**src/rtl/adc_spi_responder.sv**
```systemverilog
// SPI responder that emulates a 2-channel 12-bit serial ADC (MCP3202-style frame).
// All master pins are oversampled with clk; SCLK is only ever treated as data.
module adc_spi_responder #(
    parameter int   SYNC_STAGES = 2,
    parameter int   DATA_W      = 12,
    parameter logic IDLE_DOUT   = 1'b0
) (
    input  logic              clk,
    input  logic              rst_n,
    input  logic              adc_cs_n,
    input  logic              adc_sclk,
    input  logic              adc_din,
    output logic              adc_dout,
    input  logic [DATA_W-1:0] ch0_value,
    input  logic [DATA_W-1:0] ch1_value,
    output logic              busy,
    output logic              conv_done,
    output logic              conv_ch,
    output logic              frame_err
);

    localparam int CNT_W = $clog2(DATA_W + 2);
    localparam logic [CNT_W-1:0] DATA_END = CNT_W'(DATA_W + 1);
    localparam logic [CNT_W-1:0] TAIL_END = CNT_W'(DATA_W - 2);

    typedef enum logic [2:0] {
        ST_IDLE  = 3'd0,
        ST_START = 3'd1,
        ST_CMD   = 3'd2,
        ST_DATA  = 3'd3,
        ST_TAIL  = 3'd4,
        ST_HOLD  = 3'd5
    } state_t;

    logic [SYNC_STAGES-1:0] r_cs_sync;
    logic [SYNC_STAGES-1:0] r_sclk_sync;
    logic [SYNC_STAGES-1:0] r_din_sync;
    logic                   r_sclk_d;

    state_t             r_state;
    logic [1:0]         r_cmd_cnt;
    logic [CNT_W-1:0]   r_bit_cnt;
    logic               r_sgl;
    logic               r_odd;
    logic               r_msbf;
    logic [DATA_W-1:0]  r_shift;
    logic               r_dout;
    logic               r_busy;
    logic               r_conv_done;
    logic               r_conv_ch;
    logic               r_frame_err;

    logic               w_cs_n;
    logic               w_sclk;
    logic               w_din;
    logic               w_rise;
    logic               w_fall;
    logic [DATA_W:0]    w_diff;
    logic [DATA_W-1:0]  w_sample;

    // Synchronizer chains plus the delayed SCLK copy used for edge detection
    always_ff @(posedge clk or negedge rst_n) begin
        if (!rst_n) begin
            r_cs_sync   <= '1;
            r_sclk_sync <= '0;
            r_din_sync  <= '0;
            r_sclk_d    <= 1'b0;
        end else begin
            r_cs_sync   <= {r_cs_sync[SYNC_STAGES-2:0], adc_cs_n};
            r_sclk_sync <= {r_sclk_sync[SYNC_STAGES-2:0], adc_sclk};
            r_din_sync  <= {r_din_sync[SYNC_STAGES-2:0], adc_din};
            r_sclk_d    <= r_sclk_sync[SYNC_STAGES-1];
        end
    end

    assign w_cs_n = r_cs_sync[SYNC_STAGES-1];
    assign w_sclk = r_sclk_sync[SYNC_STAGES-1];
    assign w_din  = r_din_sync[SYNC_STAGES-1];
    assign w_rise = w_sclk & ~r_sclk_d;
    assign w_fall = ~w_sclk & r_sclk_d;

    // Conversion result: single-ended pick or pseudo-differential, clamped at zero
    always_comb begin
        w_diff   = '0;
        w_sample = '0;
        if (r_sgl) begin
            w_sample = r_odd ? ch1_value : ch0_value;
        end else begin
            w_diff   = r_odd ? ({1'b0, ch1_value} - {1'b0, ch0_value})
                             : ({1'b0, ch0_value} - {1'b0, ch1_value});
            w_sample = w_diff[DATA_W] ? '0 : w_diff[DATA_W-1:0];
        end
    end

    // Frame state machine; r_shift rotates so the LSB-first tail can reuse it
    always_ff @(posedge clk or negedge rst_n) begin
        if (!rst_n) begin
            r_state     <= ST_IDLE;
            r_cmd_cnt   <= 2'd0;
            r_bit_cnt   <= '0;
            r_sgl       <= 1'b0;
            r_odd       <= 1'b0;
            r_msbf      <= 1'b0;
            r_shift     <= '0;
            r_dout      <= IDLE_DOUT;
            r_busy      <= 1'b0;
            r_conv_done <= 1'b0;
            r_conv_ch   <= 1'b0;
            r_frame_err <= 1'b0;
        end else begin
            r_conv_done <= 1'b0;
            r_frame_err <= 1'b0;
            if (w_cs_n) begin
                r_state   <= ST_IDLE;
                r_busy    <= 1'b0;
                r_dout    <= IDLE_DOUT;
                r_cmd_cnt <= 2'd0;
                r_bit_cnt <= '0;
                if (r_state == ST_START || r_state == ST_CMD || r_state == ST_DATA) begin
                    r_frame_err <= 1'b1;
                end else begin
                    r_frame_err <= 1'b0;
                end
            end else begin
                case (r_state)
                    ST_IDLE: begin
                        r_state <= ST_START;
                        r_busy  <= 1'b1;
                        r_sgl   <= 1'b0;
                        r_odd   <= 1'b0;
                        r_msbf  <= 1'b0;
                    end
                    ST_START: begin
                        if (w_rise && w_din) begin
                            r_state   <= ST_CMD;
                            r_cmd_cnt <= 2'd0;
                        end
                    end
                    ST_CMD: begin
                        if (w_rise) begin
                            r_cmd_cnt <= r_cmd_cnt + 2'd1;
                            case (r_cmd_cnt)
                                2'd0:    r_sgl <= w_din;
                                2'd1:    r_odd <= w_din;
                                default: begin
                                    r_msbf    <= w_din;
                                    r_shift   <= w_sample;
                                    r_bit_cnt <= '0;
                                    r_state   <= ST_DATA;
                                end
                            endcase
                        end
                    end
                    ST_DATA: begin
                        if (w_fall && r_bit_cnt != DATA_END) begin
                            r_bit_cnt <= r_bit_cnt + {{(CNT_W-1){1'b0}}, 1'b1};
                            if (r_bit_cnt == '0) begin
                                r_dout <= 1'b0;
                            end else begin
                                r_dout  <= r_shift[DATA_W-1];
                                r_shift <= {r_shift[DATA_W-2:0], r_shift[DATA_W-1]};
                            end
                        end else if (w_rise && r_bit_cnt == DATA_END) begin
                            r_conv_done <= 1'b1;
                            r_conv_ch   <= r_odd;
                            r_bit_cnt   <= '0;
                            r_state     <= r_msbf ? ST_HOLD : ST_TAIL;
                        end
                    end
                    ST_TAIL: begin
                        if (w_fall) begin
                            r_dout  <= r_shift[1];
                            r_shift <= {r_shift[0], r_shift[DATA_W-1:1]};
                            if (r_bit_cnt == TAIL_END) begin
                                r_state <= ST_HOLD;
                            end else begin
                                r_bit_cnt <= r_bit_cnt + {{(CNT_W-1){1'b0}}, 1'b1};
                            end
                        end
                    end
                    ST_HOLD: begin
                        if (w_fall) begin
                            r_dout <= IDLE_DOUT;
                        end
                    end
                    default: begin
                        r_state <= ST_IDLE;
                        r_busy  <= 1'b0;
                        r_dout  <= IDLE_DOUT;
                    end
                endcase
            end
        end
    end

    assign adc_dout  = r_dout;
    assign busy      = r_busy;
    assign conv_done = r_conv_done;
    assign conv_ch   = r_conv_ch;
    assign frame_err = r_frame_err;

endmodule
```
**config.mk**
```make
export PLATFORM = ihp-sg13g2
export DESIGN_NAME = adc_spi_responder
export DESIGN_NICKNAME = d
export VERILOG_FILES = /design/src/rtl/adc_spi_responder.sv
export SDC_FILE = /design/constraint.sdc
export NUM_CORES = 1
export LEC_CHECK = 0
export BUFFER_PORTS_ARGS = -buffer_cell sg13g2_buf_2
export CAP_MARGIN = 10
export CORE_MARGIN = 30
export CORE_UTILIZATION = 30
export CTS_BUF_LIST = sg13g2_buf_4 sg13g2_buf_8
export CTS_CLUSTER_DIAMETER = 60
export CTS_CLUSTER_SIZE = 6
export DETAILED_ROUTE_END_ITERATION = 16
export GPL_ROUTABILITY_DRIVEN = 0
export MAX_ROUTING_LAYER = Metal4
export PLACE_DENSITY = 0.47
export SLEW_MARGIN = 20
export SYNTH_ARGS = -nofsm -noshare
export SYNTH_HDL_FRONTEND = slang
export SYNTH_SLANG_ARGS = --single-unit
```
**constraint.sdc**
```tcl
create_clock -name clk -period 3.4 [get_ports clk]
set_clock_uncertainty 0.1 [all_clocks]
set_input_delay 0.17 -clock clk [delete_from_list [all_inputs] [get_ports clk]]
set_output_delay 0.17 -clock clk [all_outputs]
set_load 0.05 [all_outputs]
```
* Word level (Yosys, flattened, before mapping) *
Cells that the tools add are included.

cells by class
  $add $sub $neg = 4
  reductions and logical operators = 24
  multiplexer cells = 55
  bitwise gates (word level) = 6
  equality and inequality tests = 30

operators by type and width
  cell                  number
  $mux W12              8
  $pmux W12 S3          1
  $mux W4               7
  $sub A12 B12 Y13      2
  $mux W3               8
  $ne A3 B3 Y1 const B  7
  $reduce_and A4 Y1     5
  $mux W1               19
  $pmux W3 S6           1
  $mux W13              1
  $pmux W4 S3           1
  $ne A2 B1 Y1 const B  5
  $ne A2 B2 Y1 const B  5
  $ne A3 B2 Y1 const B  3
  $eq A4 B4 Y1 const B  2
  $pmux W1 S2           4
  $reduce_and A8 Y1     1
  $reduce_and A7 Y1     1
  $eq A3 B2 Y1 const B  2
  $eq A3 B3 Y1 const B  2
  $mux W2               3
  $reduce_and A6 Y1     1
  $reduce_bool A3 Y1    2
  $reduce_or A5 Y1      1
  other kinds (20)      27

word-level totals
  register bits = 36
  logic and storage cells = 135
  input port bits = 29

* Depth between registers and ports, before layout *
Gate-level depths: netlist of run 1.

  depth after elaboration = 7
  mapped depth = 12
  mapped depth without buffers = 9

* Worst setup path before layout of run 1 *
OpenSTA, ideal clock, no wires.

  path type = input -> register
  start = in ch0_value[0]
  end = reg r_shift[8]
  data arrival time = 1.491 ns
  setup slack = 1.686 ns
  stages on the path = 10
  cell sequence = nand2b_2 > a21o_1 > a22oi_1 > a221oi_1 > or4_1 > buf_4 > a221oi_1 > a21oi_2 > a221oi_1 > nor2_1

on the way
  word-level cells in the longest chain between the ends = 7
  elaborated cells on any way between the ends = 8
  classes of those cells = add/sub: 2; mux: 6

ends and longest elaborated chain
  item                                        line    text
  start: declaration                          14      input logic [DATA_W-1:0] ch0_value,
  $sub A12 B12 Y13, on equally long branches  90, 89
  $mux W13 (*)                                89      w_diff = r_odd ? ({1'b0, ch1_value} - {1'b0, ch0_value})
  $mux W12 (*)                                91      w_sample = w_diff[DATA_W] ? '0 : w_diff[DATA_W-1:0];
  $mux W12 (*)                                86      if (r_sgl) begin
  $mux W12 (*)                                142     case (r_cmd_cnt)
  $mux W12 (*)                                140     if (w_rise) begin
  $pmux W12 S3 (*)                            125     case (r_state)
  end signal: assignment                      147     r_shift <= w_sample;
  end signal: assignment                      161     r_shift <= {r_shift[DATA_W-2:0], r_shift[DATA_W-1]};
  end signal: assignment                      173     r_shift <= {r_shift[0], r_shift[DATA_W-1:1]};
  end: declaration                            46      logic [DATA_W-1:0] r_shift;

Mark *: on every way between the ends. The rest lies on a longest branch, timed or not. The select of a mux whose other input is x is not followed.
A chain may end at the register's enable or synchronous reset.

* Worst setup path in the final report of run 1 *
  start = reg r_odd
  end = reg r_shift[9]

on the way
  word-level cells in the longest chain between the ends = 6
  elaborated cells on any way between the ends = 7
  classes of those cells = mux: 7

ends and longest elaborated chain
  item                      line  text
  start: declaration        44    logic r_odd;
  start signal: assignment  144   2'd1: r_odd <= w_din;
  $mux W13                  89
  $mux W12                  91
  $mux W12 (*)              86
  $mux W12 (*)              142
  $mux W12 (*)              140
  $pmux W12 S3 (*)          125

Marks and branches as above.

==> impl_metrics.py, run 1 <==
metrics = {
    "cells_and_area": {
        "nets": 554,
        "final_layout_size_suffix_gt1_share_pct": 9.11,
        "area_growth_pct": 7.27,
        "finalNonFillerCells": 527,
        "final_common_cell": "o21ai_1",
        "antenna_cells": 0,
        "fin_util_pct": 32.9,
        "final_cell_mix": "57 x o21ai_1, 54 x nor2_1, 49 x nand2_1",
    },
    "cts": {
        "cts_root_buffer": "buf_8",
        "cts_sinks": 36,
        "numCtsBuffers": 9,
        "cts_resized": 0,
        "clk_path_buf_depth": 2,
        "h-tree-depth": 3,
        "cts_tree": "done",
        "path_clk_slew_ns": 0.03,
        "clk_latency_ns": 0.17,
        "postCtsSetupRepairBufs": 0,
    },
    "worst_setup_path": {
        "reg2reg_slack_ns": 1.34,
        "cp-end-kind": "flip-flop",
        "crit_type": "flip-flop to flip-flop",
        "worstSetupStartpointType": "flip-flop",
        "path_max_fanout": 8,
        "required_ns": 3.34,
        "worstPathArrival_ns": 2.00,
    },
    "synthesis": {
        "synthCells": 485,
        "ys.flop_type": "dfrbpq_1",
        "synth_area_sq_um": 6070,
        "synth_top_area_cell": "dfrbpq_1",
        "yosys_warnings": 1,
        "synth-seq-cells": 36,
        "synth_area_leaders": "dfrbpq_1 29%, o21ai_1 8.5%, nor2_1 6.5%",
        "yosysSeqAreaShare_pct": 29.1,
        "yosysUniqueCellTypes": 35,
        "avgSynthCellArea_sq_um": 12.5,
        "synth_top_area_share_pct": 29.1,
        "synth_fp_nets": 514,
    },
    "grt": {
        "grt_pass1_wl_microns": 21500,
        "grt_max_degree": 9,
        "overflow": 0,
        "grt_usage_pct": 6.07,
        "grt_pass1_vias": 3471,
        "antenna_found_initial": 0,
    },
    "timing": {
        "rsz0062_at_grt": "false",
        "finalHoldViolCount": 0,
        "final-max-slew-violation-count": 0,
        "fanout_violations": 0,
        "slew_headroom_pct": 85.5,
        "worst_pin_slew_ns": 0.363,
        "fmax_mhz": 485,
        "fin_ws_ns": 1.34,
        "setup_tns_ns": 0,
        "finalCritPeriodShare_pct": 60.6,
        "setup_violations": 0,
        "min_period_ns": 2.06,
    },
    "detailed_routing": {
        "drt-total-wl_microns": 13700,
        "drt_iter0_drc": 200,
        "dr_wl_metal4_microns": 341,
        "metal2Wirelength_microns": 7340,
        "dr_wl_metal3_microns": 5990,
        "routed.top_layer": "Metal4",
        "wl_per_cell_microns": 25.9,
        "via_count": 3413,
        "via_per_inst": 6.48,
        "ant_nets": 0,
        "route.detailed.drc": 0,
        "dr.pass1.iters": 4,
    },
    "outcome": {
        "status": "finished clean",
    },
    "floorplan": {
        "core_sq_um": 19800,
        "num_tap_cells": 0,
        "rows": 37,
        "die_h_microns": 202,
        "die_x_microns": 202,
        "die_area_sq_um": 40900,
        "ios": 34,
        "start_util_pct": 30.6,
    },
    "power": {
        "irDropWorstVdd_v": 0.00376,
        "powerDensity_nw_per_um2": 258,
        "leakagePower_nw": 853,
    },
    "placement": {
        "pre_cts_ws_ns": 1.30,
        "placedCellCount": 511,
        "dpl.hpwl_microns": 11200,
        "port_buffers": 33,
    },
    "run": {
        "drv_cap": 0,
    },
    "hold_path": {
        "hold_path_class": "flip-flop to flip-flop",
    },
}
[cells by family (layout without fill, tap and decap cells)]
group	after synthesis	after routing	share of synthesized area (%)
DFF	36	36	29.1
and+or+nand+nor	230	230	33.0
xor gates and xnor gates	14	14	3.35
AOI/OAI and AO/OA	138	138	23.0
muxes	14	14	4.22
buffers and inverters	53	95	7.42
[registers in the layout, indices dropped and copies added (netlist names), 2 cells and up]
signal	count
r_shift	12
r_bit_cnt	4
r_state	3
r_cmd_cnt	2
r_cs_sync	2
r_din_sync	2
r_sclk_sync	2
[report_power, final]
group | internal [mW] | switching [mW]
Clock | 0.197 | 0.115
Sequential | 0.720 | 0.0646
Combinational | 0.235 | 0.350
Total | 1.15 | 0.529
[stage by stage]
| stage | area, sq um | hold WS (ns) | total power, mW |
|---|---|---|---|
| detailed placement | 6220 | 0.0842 | 1.37 |
| global placement | 6220 | 0.0839 | 1.37 |
| CTS | 6510 | 0.0914 | 1.69 |
| global route | 6510 | 0.0890 | 1.79 |
| floorplan | 6070 | 0.0836 | 1.23 |
| finish | 6510 | 0.0918 | 1.68 |
[cells in the mapped netlist, types with 9 or more instances]
master / count
o21ai_1: 57
nor2_1: 54
nand2_1: 49
a21oi_1: 39
dfrbpq_1: 36
buf_1: 25
nand2b_1: 24
a22oi_1: 20
and2_1: 18
nand3_1: 18
nor2b_1: 18
inv_1: 16
a221oi_1: 13
mux2_1: 13
nor3_1: 11
or2_1: 9
[area by class of cell]
| class | count | area [sq um] |
|---|---|---|
| fill | 1351 | 13300 |
| multi-input combinational | 396 | 3850 |
| sequential | 36 | 1760 |
| timing repair buffer | 65 | 559 |
| clock buffer | 9 | 212 |
| inverter | 17 | 98.0 |
| clock inverter | 4 | 21.8 |
[timing repair]
action / CTS / global route
endpoints found under the setup margin: 0 / 0
endpoints found under the hold margin: 3 / 0
hold buffers: 3 / 0
[path summary, 6_finish.rpt]
| kind | start | to | cells after the start |
|---|---|---|---|
| hold / removal | r_cs_sync[0]$_DFF_PN1_ | r_cs_sync[1]$_DFF_PN1_ | 0 |
| hold reg to reg | r_cs_sync[0]$_DFF_PN1_ | r_cs_sync[1]$_DFF_PN1_ | 0 |
| max in group asynchronous | rst_n | r_cmd_cnt[1]$_DFFE_PN0P_ | 4 |
| setup reg to reg | r_odd$_DFFE_PN0P_ | r_shift[9]$_DFFE_PN0P_ | 11 |
| min in group asynchronous | rst_n | frame_err$_DFF_PN0_ | 1 |
| setup / recovery | r_odd$_DFFE_PN0P_ | r_shift[9]$_DFFE_PN0P_ | 11 |
[per-layer routing]
layer | global-route usage [%] | up-vias
Metal1 | - | 1805
Metal2 | 10.9 | 1556
Metal3 | 7.05 | 52
Metal4 | 0 | 0
Metal5 | - | -
[worst max-delay path: stages, from the launching register on]
cell,delay [ns]
dfrbpq_1,0.19
buf_1,0.19
buf_1,0.21
buf_1,0.18
buf_1,0.20
or4_1,0.13
nand3_1,0.06
nor4_1,0.23
nor2b_1,0.17
xnor2_1,0.11
a22oi_1,0.07
o21ai_1,0.08
Power figures use the tool's default switching activity.
==> inputs of run 2 (changes only) <==
Settings changed: ABC_AREA set to 1, PLACE_DENSITY 0.47 to 0.5.
Clock period 3.4 ns to 1.7 ns, I/O delays scaled along.
==> impl_metrics.py, run 2 <==
metrics = {
    "detailed_routing": {
        "drt_iter0_drc": 174,
        "dr.pass1.iters": 4,
        "wl_per_cell_microns": 20.8,
        "via_per_inst": 5.70,
        "metal2Wirelength_microns": 5800,
        "ant_nets": 0,
        "via_count": 2826,
        "dr_wl_metal4_microns": 89,
        "drt-total-wl_microns": 10300,
        "route.detailed.drc": 0,
        "dr_wl_metal3_microns": 4430,
    },
    "placement": {
        "pre_cts_ws_ns": 0.0367,
        "dpl.hpwl_microns": 8310,
        "port_buffers": 33,
    },
    "worst_setup_path": {
        "cp-end-kind": "flip-flop",
        "r2r-start": "r_odd$_DFFE_PN0P_",
        "r2r-end": "r_shift[9]$_DFFE_PN0P_",
        "worstSetupStartpointType": "flip-flop",
        "r2r_cells": 15,
        "required_ns": 1.71,
        "reg2reg_slack_ns": 0.08,
        "worstPathArrival_ns": 1.62,
        "crit_type": "flip-flop to flip-flop",
        "path_max_fanout": 5,
    },
    "floorplan": {
        "rows": 34,
        "die_area_sq_um": 36000,
        "ios": 34,
        "num_tap_cells": 0,
        "core_sq_um": 16600,
        "die_x_microns": 190,
        "start_util_pct": 30.4,
        "die_h_microns": 190,
    },
    "cts": {
        "cts_root_buffer": "buf_4",
        "cts_tree": "done",
        "path_clk_slew_ns": 0.04,
        "cts_sinks": 36,
        "clk_latency_ns": 0.23,
        "numCtsBuffers": 9,
        "h-tree-depth": 3,
        "clk_path_buf_depth": 2,
    },
    "synthesis": {
        "yosysMostFrequentCell": "nor2_1",
        "synth_area_leaders": "dfrbpq_1 35%, nor2_1 12%, o21ai_1 9.2%",
        "yosys-top-cells-count": "82 x nor2_1, 60 x nand2_1, 51 x o21ai_1",
        "synthCells": 423,
        "yosys_warnings": 1,
        "synth_fp_nets": 452,
        "synth_top_area_cell": "dfrbpq_1",
        "synth_top_area_share_pct": 35.0,
        "avgSynthCellArea_sq_um": 11.9,
        "yosysSeqAreaShare_pct": 35.0,
        "yosysUniqueCellTypes": 25,
        "synth-seq-cells": 36,
        "synth_area_sq_um": 5040,
        "ys.flop_type": "dfrbpq_1",
    },
    "timing": {
        "finalCritPeriodShare_pct": 95.1,
        "setup_violations": 0,
        "slew_headroom_pct": 91.0,
        "fanout_violations": 0,
        "rsz0062_at_grt": "true",
        "finalHoldViolCount": 0,
        "fmax_mhz": 619,
        "min_period_ns": 1.62,
        "worst_pin_slew_ns": 0.224,
        "setup_tns_ns": 0,
        "final-max-slew-violation-count": 0,
        "fin_ws_ns": 0.0840,
    },
    "hold_path": {
        "min_from": "r_cs_sync[0]$_DFF_PN1_",
        "hold_depth": 0,
        "hold_path_class": "flip-flop to flip-flop",
        "hold_end": "r_cs_sync[1]$_DFF_PN1_",
    },
    "cells_and_area": {
        "nFillCells": 1149,
        "area_growth_pct": 14.3,
        "largest-register": "r_shift",
        "antenna_cells": 0,
        "largest_register_ffs": 12,
        "final_cell_mix": "81 x nor2_1, 56 x nand2_1, 54 x inv_1",
        "reg_top3": "r_shift: 12 flops, r_bit_cnt: 4 flops, r_state: 3 flops",
        "final_common_cell": "nor2_1",
        "final_layout_size_suffix_gt1_share_pct": 17.3,
        "nets": 523,
    },
    "run": {
        "drv_cap": 0,
    },
    "power": {
        "powerDensity_nw_per_um2": 585,
        "leakagePower_nw": 691,
        "irDropWorstVdd_v": 0.00328,
    },
    "grt": {
        "grt_usage_pct": 5.38,
        "overflow": 0,
        "antenna_found_initial": 0,
        "grt_max_degree": 9,
        "grt_pass1_vias": 2892,
        "grt_pass1_wl_microns": 16500,
    },
    "outcome": {
        "status": "finished clean",
    },
}
-- run 2: area by class of cell --
cell class | instances | area [sq um] | share of cell area, %
inverters | 59 | 348 | 6.05
multi-input cells | 316 | 2850 | 49.4
clock inverters | 4 | 21.8 | 0.378
clock buffers | 9 | 131 | 2.27
flip-flops and latches | 36 | 1770 | 30.6
repair buffers | 72 | 650 | 11.3
-- run 2: critical path: stages (launching register included) --
cell,delay (ns)
dfrbpq_2,0.23
nor2_1,0.05
o21ai_1,0.06
nand3_1,0.11
o21ai_1,0.15
nand3_1,0.12
nand2_2,0.06
nand2_2,0.05
nand2_2,0.04
nand2_2,0.06
nand2_2,0.04
nand2_2,0.07
buf_2,0.09
o21ai_1,0.11
nand2_1,0.09
a21oi_2,0.07
-- run 2: what timing repair did --
action / 4_1_cts / 5_1_grt
gates resized for setup: 0 / 11
hold buffers: 4 / 0
setup buffers: 0 / 7
hold endpoints to repair: 8 / 0
endpoints found under the setup margin: 0 / 13
-- run 2: cells by family after synthesis --
logic type	after synthesis	share of synthesized area (%)
buffers and inverters	71	9.14
AND/OR/NAND/NOR	201	31.6
XOR/XNOR	10	2.88
flip-flops	36	35.0
AO/OA/AOI/OAI	105	21.4
-- run 2: how the worst max path moves through the flow --
stage	start	to	slack [ns]	cells past startpoint
3_3_place_gp	r_odd$_DFFE_PN0P_	r_shift[11]$_DFFE_PN0P_	0.03	19
2_1_floorplan	r_odd$_DFFE_PN0P_	r_shift[6]$_DFFE_PN0P_	0.22	17
6_report	r_odd$_DFFE_PN0P_	r_shift[9]$_DFFE_PN0P_	0.08	15
5_1_grt	r_odd$_DFFE_PN0P_	r_shift[10]$_DFFE_PN0P_	-0.05	16
4_1_cts	r_odd$_DFFE_PN0P_	r_shift[11]$_DFFE_PN0P_	0.01	19
3_5_place_dp	r_odd$_DFFE_PN0P_	r_shift[11]$_DFFE_PN0P_	0.04	19
-- run 2: metal layers --
| layer | up-vias | track usage [%] | share of wire, % |
|---|---|---|---|
| Metal1 | 1561 | - | - |
| Metal2 | 1239 | 9.78 | 56 |
| Metal3 | 26 | 6.13 | 43 |
| Metal4 | 0 | 0.0246 | 0.86 |
| Metal5 | - | - | 0 |
-- run 2: per-stage QoR --
| stage | instance area, sq um | hold WS (ns) | instances | total power, mW | utilization (%) |
|---|---|---|---|---|---|
| floorplan | 5040 | 0.0172 | 423 | 2.58 | - |
| global placement | 5450 | 0.0772 | 472 | 2.93 | 32.9 |
| detailed placement | 5450 | 0.0766 | 472 | 2.93 | 32.9 |
| CTS | 5670 | 0.0971 | 489 | 3.35 | 34.2 |
| global route | 5760 | 0.100 | 496 | 3.62 | 34.7 |
| finish | 5760 | 0.0975 | 496 | 3.37 | 34.7 |
-- run 2: where the power goes --
| part | internal, mW | switching, mW |
|---|---|---|
| sequential | 1.50 | 0.135 |
| clock | 0.201 | 0.202 |
| combinational | 0.492 | 0.842 |
